===== src/rtl/audio_pkg.sv =====
// Shared audio datapath definitions.
// Used by the FIR chain and the I2S output stage so sample width and slot
// geometry are defined in one place.
package audio_pkg;

    // Sample width carried through the filter chain.
    localparam int SAMPLE_W     = 24;
    // BCLK periods per I2S channel slot.
    localparam int I2S_SLOT     = 32;
    // Default system clocks per BCLK period.
    localparam int I2S_BCLK_DIV = 4;

    typedef logic signed [SAMPLE_W-1:0] sample_t;

    // Counter width able to hold 0..n-1 (at least one bit).
    function automatic int cnt_w(input int n);
        return (n > 1) ? $clog2(n) : 1;
    endfunction

endpackage


===== src/rtl/i2s_clkgen.sv =====
// I2S clock generator.
// Divides clk into BCLK, counts bit positions across a stereo frame and
// produces LRCLK together with the falling-BCLK and frame-latch strobes that
// the data path uses to advance.
module i2s_clkgen
    import audio_pkg::*;
#(
    parameter  int SLOT     = I2S_SLOT,
    parameter  int BCLK_DIV = I2S_BCLK_DIV,
    localparam int BW       = cnt_w(2 * SLOT)
) (
    input  logic          clk,
    input  logic          rst,
    output logic          fall_en,
    output logic          frame_latch,
    output logic [BW-1:0] bit_nxt,
    output logic          bclk,
    output logic          lrclk
);

    localparam int DW = cnt_w(BCLK_DIV);

    localparam logic [DW-1:0] DIV_LAST = DW'(BCLK_DIV - 1);
    localparam logic [DW-1:0] DIV_HALF = DW'(BCLK_DIV / 2);
    localparam logic [BW-1:0] BIT_LAST = BW'(2 * SLOT - 1);
    localparam logic [BW-1:0] SLOT_C   = BW'(SLOT);

    logic [DW-1:0] div_cnt;
    logic [DW-1:0] div_nxt;
    logic [BW-1:0] bit_cnt;

    // Next-count decode; fall_en marks the edge on which BCLK falls.
    always_comb begin
        fall_en     = (div_cnt == DIV_LAST);
        div_nxt     = fall_en ? '0 : div_cnt + 1'b1;
        bit_nxt     = (bit_cnt == BIT_LAST) ? '0 : bit_cnt + 1'b1;
        frame_latch = fall_en && (bit_cnt == BIT_LAST);
    end

    // Counters and registered clocks; BCLK/LRCLK follow the counter values
    // they will hold after this edge, so they line up with div_cnt/bit_cnt.
    always_ff @(posedge clk) begin
        if (!rst) begin
            div_cnt <= '0;
            bit_cnt <= '0;
            bclk    <= 1'b0;
            lrclk   <= 1'b0;
        end else begin
            div_cnt <= div_nxt;
            bclk    <= (div_nxt >= DIV_HALF);
            if (fall_en) begin
                bit_cnt <= bit_nxt;
                lrclk   <= (bit_nxt >= SLOT_C);
            end
        end
    end

endmodule


===== src/rtl/i2s_tx.sv =====
// I2S master transmitter.
// Latches one stereo sample pair per frame (optionally muted to zero) and
// shifts it out MSB first with the standard one-BCLK delay after LRCLK
// changes. frame_strobe tells upstream that left_in/right_in/mute are
// captured on the next rising clk edge; upstream advances on that same edge.
module i2s_tx
    import audio_pkg::*;
#(
    parameter int WIDTH    = SAMPLE_W,
    parameter int SLOT     = I2S_SLOT,
    parameter int BCLK_DIV = I2S_BCLK_DIV
) (
    input  logic                    clk,
    input  logic                    rst,
    input  logic signed [WIDTH-1:0] left_in,
    input  logic signed [WIDTH-1:0] right_in,
    input  logic                    mute,
    output logic                    bclk,
    output logic                    lrclk,
    output logic                    sdata,
    output logic                    frame_strobe
);

    localparam int BW = cnt_w(2 * SLOT);

    localparam logic [BW-1:0] SLOT_C  = BW'(SLOT);
    localparam logic [BW-1:0] WIDTH_C = BW'(WIDTH);

    logic          fall_en;
    logic          frame_latch;
    logic [BW-1:0] bit_nxt;

    logic [WIDTH-1:0] left_sr;
    logic [WIDTH-1:0] right_sr;

    logic [BW-1:0]    pos_nxt;
    logic             right_nxt;
    logic             data_nxt;
    logic [WIDTH-1:0] left_load;
    logic [WIDTH-1:0] right_load;

    i2s_clkgen #(
        .SLOT     (SLOT),
        .BCLK_DIV (BCLK_DIV)
    ) u_clkgen (
        .clk         (clk),
        .rst         (rst),
        .fall_en     (fall_en),
        .frame_latch (frame_latch),
        .bit_nxt     (bit_nxt),
        .bclk        (bclk),
        .lrclk       (lrclk)
    );

    // Slot position of the upcoming bit, and mute gating of the latch data.
    always_comb begin
        right_nxt  = (bit_nxt >= SLOT_C);
        pos_nxt    = right_nxt ? (bit_nxt - SLOT_C) : bit_nxt;
        data_nxt   = (pos_nxt != '0) && (pos_nxt <= WIDTH_C);
        left_load  = mute ? '0 : left_in;
        right_load = mute ? '0 : right_in;
    end

    // Upstream handshake: strobe is high in the last clk of the frame.
    always_comb begin
        frame_strobe = frame_latch;
    end

    // Shift registers and registered serial data; sdata only moves on
    // falling BCLK. Position 0 of each slot is the I2S delay bit and
    // positions past WIDTH pad with zero.
    always_ff @(posedge clk) begin
        if (!rst) begin
            left_sr  <= '0;
            right_sr <= '0;
            sdata    <= 1'b0;
        end else if (frame_latch) begin
            left_sr  <= left_load;
            right_sr <= right_load;
            sdata    <= 1'b0;
        end else if (fall_en) begin
            if (!data_nxt) begin
                sdata <= 1'b0;
            end else if (right_nxt) begin
                sdata    <= right_sr[WIDTH-1];
                right_sr <= right_sr << 1;
            end else begin
                sdata   <= left_sr[WIDTH-1];
                left_sr <= left_sr << 1;
            end
        end
    end

endmodule


===== config.mk =====
export PLATFORM = asap7
export DESIGN_NAME = i2s_tx
export DESIGN_NICKNAME = d
export VERILOG_FILES = /design/src/rtl/audio_pkg.sv /design/src/rtl/i2s_clkgen.sv /design/src/rtl/i2s_tx.sv
export SDC_FILE = /design/constraint.sdc
export NUM_CORES = 1
export LEC_CHECK = 0
export BUFFER_PORTS_ARGS = -buffer_cell BUFx2_ASAP7_75t_R
export CORE_AREA = 2.5 2.5 11.2 11.4
export CORNER = BC
export DETAILED_ROUTE_END_ITERATION = 8
export DIE_AREA = 0 0 13.7 13.9
export GPL_ROUTABILITY_DRIVEN = 0
export GPL_TIMING_DRIVEN = 0
export PLACE_DENSITY = 0.78
export SLEW_MARGIN = 20
export SYNTH_ARGS = -nofsm -noshare
export SYNTH_HDL_FRONTEND = slang
export SYNTH_SLANG_ARGS = --single-unit

===== constraint.sdc =====
# times in ps, capacitances in fF
create_clock -name clk -period 315 [get_ports clk]
set_input_delay 63 -clock clk [delete_from_list [all_inputs] [get_ports clk]]
set_output_delay 63 -clock clk [all_outputs]
set_load 3 [all_outputs]

==> results.txt, run 1 <==
----------------------------------------------------
[STA]
  Final Cycle Share ... about nine tenths
  Setup repair after global routing missed its margin ... no
  Setup violation total in the final timing report ... 0
  Setup TNS ... 0 ps
  Highest attainable clock frequency ... roughly 3500 MHz
  Relative max-transition margin ... between 80% and 90%
  Final Critical Period ... approximately 280 ps
  Final count of pins violating max slew ... 0
  Hold Vio Cnt, Final ... 0
  Least-Margin Pin Slew ... 45.2 ps
  Final clock skew ... ~3.4 ps
  Minimum setup slack in the final design ... 32.8 ps
  Worst-case hold slack ... roughly 33 ps

[Critical path]
  Series of cell instances along the critical path ... OR5x2 > OR2x6 > INVx5 > BUFx6f > BUFx2
  Path type of the worst setup path ... register to output pin
  Standard cell with the maximum stage delay on the critical path ... OR5x2_ASAP7_75t_R
  Critical path launch point type ... register
  Arr. time, crit path ... 219 ps
  Max Fanout on Critical Path ... 10
  CP endpoint kind ... output pin
  WP data required ... between 200 and 300 ps
  Largest stage delay, worst path ... around 51 ps

[Cells and area]
  Count of filler cells inserted in the layout ... between 300 and 400
  Cell area after layout ... between 40 and 50 um2
  Share of the core filled with cells in the final layout ... between 60% and 70%
  Most used cells in the layout excluding fill and tap cells ... BUFx2_ASAP7_75t_R, DFFHQNx1_ASAP7_75t_R, INVx1_ASAP7_75t_R, OA211x2_ASAP7_75t_R, NAND2x1_ASAP7_75t_R
  Final layout net count ... 409
  Most common cell after layout, fill and taps aside ... BUFx2_ASAP7_75t_R
  Fraction of final layout cells with drive strength greater than 1 ... between 40 and 50%
  Inserted Diodes ... 0
  Final std cells w/o fill ... around 430
  Post-synthesis to final-layout area growth ... 18.2%

[Global route]
  First-pass GRT wire length ... about 1300 um
  M2 capacity usage during global routing ... 12.0%
  Highest-utilization routing layer at the global route stage ... M2
  Via count of the first global-routing pass ... 2,768
  GR Layer Usage M4 ... between 2 and 2.5%
  Overall overflow remaining after global route ... 0
  Total routing resource utilization after global routing ... under 10%
  Largest net degree at the start of global routing ... 11
  GRT M3 Usage ... ~8.8%

[Die]
  Total I/O pin count ... 55
  Vertical extent of the die ... 13.9 um
  Initial Util ... between 50% and 60%
  Die Area ... 190 um2
  Row Count ... 32
  Core ar. ... between 70 and 80 um2
  Die boundary width ... around 14 um

[Detailed routing]
  First-iteration detailed-routing DRC count ... between 100 and 150
  Routed wirelength normalized by instance count ... 2.02 um
  Average vias per placed instance ... about 6.9
  Total number of vias ... between 2,000 and 3,000
  Post-route ant nets ... 0
  First-pass DRT Iterations ... 3
  DRC violations left ... 0
  Post-Route WL ... around 860 um

[Place]
  Cell total after placement ... about 400
  Post-Place Cell Area ... about 46 um2
  Port Buffer Count ... 54
  HPWL reported at the end of detailed placement ... ~640 um
  Dpl ws ... roughly 80 ps

[Power]
  Max rail drop VDD ... 2570 uV
  Clk pwr share ... between 30% and 40%
  Net switching power ... roughly 130 uW
  Portion of total power attributed to sequential cells ... 53.3%
  Combinational cell fraction of total power ... 9.5%
  Post-route total power ... 539 uW
  Leakage component of the power ... roughly 32 nW
  Switching share of power ... a little under a quarter
  Power density over cell area ... between 10,000 and 15,000 nW/um2
  Power Internal ... between 400 and 500 uW

[Hold path]
  Class of the most critical hold timing path ... input pin to register

[Synth]
  Register bit count reported by yosys ... 57
  Combined area of all synthesized cells ... a little over 40 um2
  Average instance area after synthesis ... 0.138 um2
  Proportion of netlist area held by the largest area contributor ... 41.2%
  Post-synthesis cell type count ... 38
  Synth area leaders ... DFFHQNx1_ASAP7_75t_R, OA211x2_ASAP7_75t_R, AO22x1_ASAP7_75t_R
  Syn_nets ... about 340
  Biggest area consumer among synthesized cells ... DFFHQNx1_ASAP7_75t_R
  Warnings from Yosys ... 1
  Sequential share of the synthesized area ... 41.2%
  Post-Synthesis Cells ... 293

[Clock network]
  Clock Tree Buf Depth ... 2
  Clock edge transition at the registers on the reported setup and hold paths ... between 20 and 25 ps
  Depth of the CTS H-tree ... 3
  Total CTS buffers ... 9
  Sink count of the clock tree ... 57
  Setup bufs post-CTS ... 0
  Root Buffer ... BUFx2_ASAP7_75t_R
  Source-to-sink clock delay at the later pin of the worst-skew pair ... ~43 ps
  TritonCTS clock tree ... done
  Post_cts resized ... 0
  Number of buffers added to fix hold violations after cts ... 0

[Job]
  Max Cap Violations ... 0

[Status]
  Outcome ... complete, no violations

----------------------------------------------------
[power groups by stage]
stage	Combinational, mW	Clock (mW)	Sequential [mW]
after floorplan	0.0323	0	0.297
after global placement	0.0502	0	0.298
after detailed placement	0.0507	0	0.298
after CTS	0.0510	0.201	0.287
after global routing	0.0532	0.209	0.287
final	0.0510	0.200	0.287
[cells by family after synthesis]
family / count (synthesis) / share of synthesized area, %
buf+inv: 69 / 11.0
compound gates: 90 / 29.8
xor+xnor: 1 / 0.398
flops: 57 / 41.2
simple gates: 76 / 17.6
[per-layer routing]
layer  wire length [um]  vias to the layer above
M2                  349                     1557
M7                    0                        -
M5                   83                        4
M6                    0                        0
M1                    -                     1176
M3                  344                      162
M4                   84                       57
[path summary, 6_finish.rpt]
kind | startpoint | end | slack [ps] | depth (start not counted)
hold reg to reg | left_sr[3]$_SDFFE_PN0P_ | left_sr[3]$_SDFFE_PN0P_ | 43 | 1
hold / removal | left_in[20] | left_sr[20]$_SDFFE_PN0P_ | 33 | 3
setup / recovery | u_clkgen.bit_cnt[3]$_SDFFE_PN0P_ | frame_strobe | 33 | 5
setup reg to reg | u_clkgen.bit_cnt[3]$_SDFFE_PN0P_ | right_sr[11]$_SDFFE_PN0P_ | 113 | 6
[critical path, delay by kind of cell (launching register included)]
family                 cells  cell delay (ps)
and+or+nand+nor            2               80
DFF                        1               49
buffers and inverters      3               44
[state kept, by name, summed over array words and instances, names as in the netlist]
| register | cells |
|---|---|
| left_sr | 24 |
| right_sr | 24 |
| u_clkgen.bit_cnt | 6 |
| u_clkgen.div_cnt | 2 |
| sdata | 1 |
[cell type report]
cell class / instances / area (um2) / area share [%]
plain buffers: 24 / 2.39 / 5.02
repair buffers: 54 / 3.94 / 8.26
clock inverters: 1 / 0.0729 / 0.153
clock buffers: 15 / 1.46 / 3.06
flip-flops and latches: 57 / 16.6 / 34.9
well taps: 64 / 1.87 / 3.92
multi-input cells: 167 / 19.3 / 40.5
inverters: 45 / 2.03 / 4.25
[synth_stat cells, drive strengths merged]
master,count
NAND2,17
OR2,8
AOI221,10
XOR2,1
OR3,14
OR5,2
DFFHQN,57
NOR2,8
OA21,4
OA33,1
AO21,12
AO222,6
AO221,13
AND4,3
AOI21,3
AND3,8
OAI21,1
AO22,16
AND2,15
BUF,24
OA211,23
INV,45
NOR3,1
AO32,1
Note: power is estimated with default switching activity, not from simulation.
==> inputs of run 2 (changes only) <==
--- a/config.mk
+++ b/config.mk
@@ -8,6 +8,7 @@
 export BUFFER_PORTS_ARGS = -buffer_cell BUFx2_ASAP7_75t_R
 export CORE_AREA = 2.5 2.5 11.2 11.4
 export CORNER = BC
+export CTS_BUF_LIST = BUFx16f_ASAP7_75t_R
 export DETAILED_ROUTE_END_ITERATION = 8
 export DIE_AREA = 0 0 13.7 13.9
 export GPL_ROUTABILITY_DRIVEN = 0
==> results.txt, run 2 (synthesis gave the netlist of run 1 again) <==
----------------------------------------------------
[STA]
  Highest attainable clock frequency ... 3650 MHz (+3.0%)
  Hold Vio Cnt, Final ... 0 (unchanged)
  Setup violation total in the final timing report ... 0 (unchanged)
  Least-Margin Pin Slew ... 44.0 ps (-1.16 ps)
  Setup repair after global routing missed its margin ... no
  Final Critical Period ... 274 ps (-8.31 ps)
  Final Cycle Share ... 86.9% (-2.6 points)
  Final count of pins violating max slew ... 0 (unchanged)
  Final clock skew ... 3.66 ps (+0.269 ps)
  Setup TNS ... 0 ps (unchanged)
  Worst-case hold slack ... 42.6 ps (+9.81 ps)
  Relative max-transition margin ... 86.2% (+0.36 points)

[Critical path]
  CP endpoint kind ... output pin
  Critical path launch point type ... register
  Arr. time, crit path ... 211 ps (-8 ps)
  Standard cell with the maximum stage delay on the critical path ... OR5x2_ASAP7_75t_R
  Cell family contributing the most delay on the critical path ... simple AND/OR/NAND/NOR gates
  Series of cell instances along the critical path ... OR5x2 > OR2x6 > INVx5 > BUFx6f > BUFx2
  Max Fanout on Critical Path ... 10 (unchanged)
  Largest stage delay, worst path ... 51 ps (about the same)
  WP data required ... 252 ps (about the same)
  Path type of the worst setup path ... register to output pin
  Buffers & Inverters on Critical Path ... 3 (unchanged)

[Power]
  Leakage component of the power ... 34.0 nW (+6.3%)
  Power Internal ... 581 uW (+41%)
  Net switching power ... 158 uW (+25%)
  Clk pwr share ... 53.5% (+16 points)
  Combinational cell fraction of total power ... 6.9% (-2.6 points)
  Portion of total power attributed to sequential cells ... 39.6% (-14 points)
  Post-route total power ... 739 uW (+37%)
  Power density over cell area ... 15,000 nW/um2 (+32%)
  Max rail drop VDD ... 4870 uV (+90%)
  Switching share of power ... 21.4% (-2.0 points)

[Cells and area]
  Final std cells w/o fill ... 427 (unchanged)
  Post-synthesis to final-layout area growth ... 22.5%
  Inserted Diodes ... 0 (unchanged)
  Fraction of final layout cells with drive strength greater than 1 ... 43.5% (-0.83 points)
  Most used cells in the layout excluding fill and tap cells ... BUFx2_ASAP7_75t_R, DFFHQNx1_ASAP7_75t_R, INVx1_ASAP7_75t_R, OA211x2_ASAP7_75t_R, NAND2x1_ASAP7_75t_R
  Largest registers ... left_sr x24, right_sr x24, u_clkgen.bit_cnt x6
  Most common cell after layout, fill and taps aside ... BUFx2_ASAP7_75t_R
  Final layout net count ... 409 (unchanged)

[Clock network]
  Clock edge transition at the registers on the reported setup and hold paths ... 7 ps (-13 ps)
  TritonCTS clock tree ... done
  Post_cts resized ... 0 (unchanged)
  Total CTS buffers ... 9 (unchanged)
  Source-to-sink clock delay at the later pin of the worst-skew pair ... 37 ps (-7 ps)
  Setup bufs post-CTS ... 0 (unchanged)
  Number of buffers added to fix hold violations after cts ... 0 (unchanged)
  Sink count of the clock tree ... 57 (unchanged)
  Clock Tree Buf Depth ... 2 (unchanged)
  Root Buffer ... BUFx16f_ASAP7_75t_R
  Depth of the CTS H-tree ... 3 (unchanged)

[Place]
  Cell total after placement ... 411 (unchanged)
  HPWL reported at the end of detailed placement ... 639 um (unchanged)
  Port Buffer Count ... 54 (unchanged)

[Detailed routing]
  DRC violations left ... 0 (unchanged)
  Routed wirelength normalized by instance count ... 2.06 um (+2.3%)
  Post-route ant nets ... 0 (unchanged)
  Average vias per placed instance ... 7.00 (+1.2%)
  Total number of vias ... 2,991 (+1.2%)
  Post-Route WL ... 881 um (+2.3%)
  First-pass DRT Iterations ... 4 (+1)
  First-iteration detailed-routing DRC count ... 108 (+1.9%)

[Die]
  Total I/O pin count ... 55 (unchanged)
  Initial Util ... 54.0% (unchanged)
  Die boundary width ... 13.7 um (unchanged)
  Die Area ... 190 um2 (unchanged)
  Vertical extent of the die ... 13.9 um (unchanged)
  Row Count ... 32 (unchanged)
  Core ar. ... 74.6 um2 (unchanged)

[Global route]
  Via count of the first global-routing pass ... 2,807 (+1.4%)
  Largest net degree at the start of global routing ... 11 (unchanged)
  Overall overflow remaining after global route ... 0 (unchanged)
  Total routing resource utilization after global routing ... 5.54% (+0.13 points)
  First-pass GRT wire length ... 1360 um (+1.6%)

[Status]
  Outcome ... complete, no violations

[Job]
  Max Cap Violations ... 0 (unchanged)

[Hold path]
  Class of the most critical hold timing path ... input pin to register

----------------------------------------------------
run 2: path summary, 6_finish.rpt:
check | start | endpoint | slack, ps | depth (start not counted)
hold / removal | left_in[20] | left_sr[20]$_SDFFE_PN0P_ | 43 | 3
setup / recovery | u_clkgen.bit_cnt[3]$_SDFFE_PN0P_ | frame_strobe | 41 | 5
hold reg to reg | left_sr[6]$_SDFFE_PN0P_ | left_sr[6]$_SDFFE_PN0P_ | 43 | 1
setup reg to reg | u_clkgen.bit_cnt[3]$_SDFFE_PN0P_ | right_sr[11]$_SDFFE_PN0P_ | 110 | 6
run 2: routing by layer:
metal | GRT usage, % | vias up | wire length [um]
M2 | 12.0 | 1567 | 347
M1 | - | 1176 | -
M5 | 4.10 | 4 | 85
M4 | 2.24 | 57 | 90
M6 | 0 | 0 | 0
M7 | 0 | - | 0
M3 | 9.14 | 187 | 357
run 2: area by class of cell:
class / instances / area, um2
buffer: 24 / 2.39
clock buffer: 9 / 2.89
clock inverter: 7 / 0.379
fill: 377 / 25.3
inverter: 45 / 2.03
multi-input combinational: 167 / 19.3
sequential: 57 / 16.6
tap: 64 / 1.87
timing repair buffer: 54 / 3.94
run 2: stage by stage:
| stage | util [%] | area (um2) | setup WS, ps |
|---|---|---|---|
| floorplan | - | 40.3 | 106 |
| global placement | 61.8 | 46.1 | 81.4 |
| detailed placement | 61.8 | 46.1 | 81.4 |
| CTS | 66.2 | 49.4 | 41.3 |
| global route | 66.2 | 49.4 | 33.2 |
| finish | 66.2 | 49.4 | 41.1 |
run 2: worst min-delay path, delay by kind of cell:
family	cells	cell delay [ps]
buffers and inverters	1	11
AOI/OAI and AO/OA	2	14
run 2: power groups by stage:
stage	Sequential, mW	Clock, mW	Combinational [mW]
2_1_floorplan	0.297	0	0.0323
3_3_place_gp	0.298	0	0.0502
3_5_place_dp	0.298	0	0.0507
4_1_cts	0.293	0.397	0.0510
5_1_grt	0.292	0.406	0.0532
6_report	0.292	0.396	0.0509
==> inputs of run 3 (changes only) <==
--- a/config.mk
+++ b/config.mk
@@ -6,14 +6,14 @@
 export NUM_CORES = 1
 export LEC_CHECK = 0
 export BUFFER_PORTS_ARGS = -buffer_cell BUFx2_ASAP7_75t_R
-export CORE_AREA = 2.5 2.5 11.2 11.4
+export CORE_AREA = 2.5 2.5 10.8 11
 export CORNER = BC
 export CTS_BUF_LIST = BUFx16f_ASAP7_75t_R
 export DETAILED_ROUTE_END_ITERATION = 8
-export DIE_AREA = 0 0 13.7 13.9
+export DIE_AREA = 0 0 13.3 13.5
 export GPL_ROUTABILITY_DRIVEN = 0
 export GPL_TIMING_DRIVEN = 0
-export PLACE_DENSITY = 0.78
+export PLACE_DENSITY = 0.85
 export SLEW_MARGIN = 20
 export SYNTH_ARGS = -nofsm -noshare
 export SYNTH_HDL_FRONTEND = slang
==> constraint.sdc (replaced) <==
# times in ps, capacitances in fF
create_clock -name clk -period 315 [get_ports clk]
set_input_delay 47.25 -clock clk [delete_from_list [all_inputs] [get_ports clk]]
set_output_delay 47.25 -clock clk [all_outputs]
set_load 3 [all_outputs]
==> results.txt, run 3 (synthesis gave the netlist of run 1 again) <==
----------------------------------------------------
[Status]
  Outcome ... complete, no violations

[Die]
  Vertical extent of the die ... 13.5 um (-2.9%)
  Initial Util ... 60.2% (+6.2 points)
  Total I/O pin count ... 55 (unchanged)
  Die boundary width ... 13.3 um (-2.9%)
  Core ar. ... 66.9 um2 (-10%)
  Row Count ... 30 (-6.3%)
  Die Area ... 180 um2 (-5.7%)

[Global route]
  Via count of the first global-routing pass ... 2,798 (-0.32%)
  Total routing resource utilization after global routing ... 5.83% (+0.29 points)
  First-pass GRT wire length ... 1360 um (about the same)
  Largest net degree at the start of global routing ... 11 (unchanged)
  Overall overflow remaining after global route ... 0 (unchanged)

[Critical path]
  WP data required ... 268 ps (+16 ps)
  Standard cell with the maximum stage delay on the critical path ... OR5x2_ASAP7_75t_R
  Max Fanout on Critical Path ... 10 (unchanged)
  Path type of the worst setup path ... register to output pin
  Cell family contributing the most delay on the critical path ... simple AND/OR/NAND/NOR gates
  Series of cell instances along the critical path ... OR5x2 > OR2x6 > INVx5 > BUFx6f > BUFx2
  Critical path launch point type ... register
  Arr. time, crit path ... 211 ps (about the same)
  CP endpoint kind ... output pin
  Number of cell instances on the worst register-to-register path ... 6 (unchanged)
  Buffers & Inverters on Critical Path ... 3 (unchanged)
  Largest stage delay, worst path ... 52 ps (about the same)
  WP depth ... 5 (unchanged)

[Clock network]
  Setup bufs post-CTS ... 0 (unchanged)
  Total CTS buffers ... 9 (unchanged)
  Depth of the CTS H-tree ... 3 (unchanged)
  Clock edge transition at the registers on the reported setup and hold paths ... 7 ps (about the same)
  Clock Tree Buf Depth ... 2 (unchanged)
  Number of buffers added to fix hold violations after cts ... 0 (unchanged)
  Sink count of the clock tree ... 57 (unchanged)
  Root Buffer ... BUFx16f_ASAP7_75t_R
  Source-to-sink clock delay at the later pin of the worst-skew pair ... 37 ps (about the same)
  TritonCTS clock tree ... done
  Post_cts resized ... 0 (unchanged)

[Detailed routing]
  Post-route ant nets ... 0 (unchanged)
  Total number of vias ... 2,957 (-1.1%)
  First-pass DRT Iterations ... 4 (unchanged)
  Average vias per placed instance ... 6.99 (-0.20%)
  Post-Route WL ... 855 um (-3.0%)
  Routed wirelength normalized by instance count ... 2.02 um (-2.0%)
  Total length of routed M3 wires ... 346 um (-3.1%)
  First-iteration detailed-routing DRC count ... 89 (-18%)
  Highest metal used ... M5
  M4 routed WL ... 104 um (+16%)
  Routed M2 length ... 313 um (-9.8%)
  DRC violations left ... 0 (unchanged)

[Hold path]
  Hold Path Stages ... 2 (-1)
  Class of the most critical hold timing path ... input pin to register

[Power]
  Max rail drop VDD ... 5560 uV (+14%)
  Power density over cell area ... 14,900 nW/um2 (-0.31%)
  Leakage component of the power ... 34.0 nW (about the same)

[STA]
  Setup TNS ... 0 ps (unchanged)
  Final count of pins violating max slew ... 0 (unchanged)
  Relative max-transition margin ... 86.4% (+0.11 points)
  Highest attainable clock frequency ... 3880 MHz (+6.2%)
  Hold Vio Cnt, Final ... 0 (unchanged)
  Setup repair after global routing missed its margin ... no
  Final clock skew ... 3.07 ps (-0.591 ps)
  Final Cycle Share ... 81.8% (-5.1 points)
  Final Critical Period ... 258 ps (-16.0 ps)
  Setup violation total in the final timing report ... 0 (unchanged)
  Least-Margin Pin Slew ... 43.7 ps (-0.337 ps)

[Job]
  Max Cap Violations ... 0 (unchanged)

[Place]
  Port Buffer Count ... 54 (unchanged)
  HPWL reported at the end of detailed placement ... 642 um (+0.39%)
  Post-Place Cell Area ... 46.0 um2 (-0.25%)

[Cells and area]
  Most common cell after layout, fill and taps aside ... BUFx2_ASAP7_75t_R
  Cell area after layout ... 49.3 um2 (-0.27%)
  Inserted Diodes ... 0 (unchanged)
  Most used cells in the layout excluding fill and tap cells ... BUFx2_ASAP7_75t_R, DFFHQNx1_ASAP7_75t_R, INVx1_ASAP7_75t_R, OA211x2_ASAP7_75t_R, NAND2x1_ASAP7_75t_R
  Post-synthesis to final-layout area growth ... 22.2%
  Count of filler cells inserted in the layout ... 338 (-10%)
  Largest registers ... left_sr x24, right_sr x24, u_clkgen.bit_cnt x6
  Final layout net count ... 409 (unchanged)
  Fraction of final layout cells with drive strength greater than 1 ... 43.5% (unchanged)

----------------------------------------------------
==> run 3: cell count changes in the layout (fill, tap and decap cells not counted) <==
cell               before  now
INVx2_ASAP7_75t_R       3    4
INVx3_ASAP7_75t_R       1    0
==> run 3: layout make-up <==
type,count,area (um2),share of cell area (%)
plain buffers,24,2.39,4.85
clock buffers,9,2.89,5.86
clock inverters,7,0.365,0.740
inverters,45,2.03,4.11
multi-input cells,167,19.3,39.1
flip-flops and latches,57,16.6,33.7
well taps,60,1.75,3.55
repair buffers,54,3.94,7.99
==> run 3: where the power goes <==
| part | switching (mW) | total (mW) | internal (mW) |
|---|---|---|---|
| Combinational | 0.0218 | 0.0509 | 0.0291 |
| Clock | 0.127 | 0.391 | 0.264 |
| Sequential | 0.00538 | 0.292 | 0.287 |
| Total | 0.155 | 0.735 | 0.580 |
==> run 3: final timing paths <==
kind / from / endpoint / slack, ps
max: u_clkgen.bit_cnt[3]$_SDFFE_PN0P_ / frame_strobe / 57
min: right_in[6] / right_sr[6]$_SDFFE_PN0P_ / 27
max reg2reg: u_clkgen.bit_cnt[3]$_SDFFE_PN0P_ / right_sr[12]$_SDFFE_PN0P_ / 111
min reg2reg: left_sr[18]$_SDFFE_PN0P_ / left_sr[18]$_SDFFE_PN0P_ / 43
==> run 3: through the flow <==
stage               total power, mW  setup WS (ps)  hold WS, ps  cells  util (%)
floorplan                     0.330            122         40.6    293         -
global placement              0.348           97.2         42.2    407      68.7
detailed placement            0.349           95.9         42.2    407      68.7
CTS                           0.737           56.5         27.2    423      73.6
global route                  0.752           50.2         26.3    423      73.6
finish                        0.735           57.2         27.3    423      73.6
==> run 3: worst register-to-register path: stages (launching register included) <==
cell                  delay (ps)
DFFHQNx1_ASAP7_75t_R          46
OR5x2_ASAP7_75t_R             52
NOR3x1_ASAP7_75t_R            16
BUFx3_ASAP7_75t_R             22
BUFx3_ASAP7_75t_R             22
AO222x2_ASAP7_75t_R           22
AND2x2_ASAP7_75t_R            14
==> run 3: routing by layer <==
metal,GRT usage (%),vias up
M1,-,1176
M2,12.7,1520
M3,9.39,207
M4,2.60,54
M5,4.32,0
M6,0,0
M7,0,-
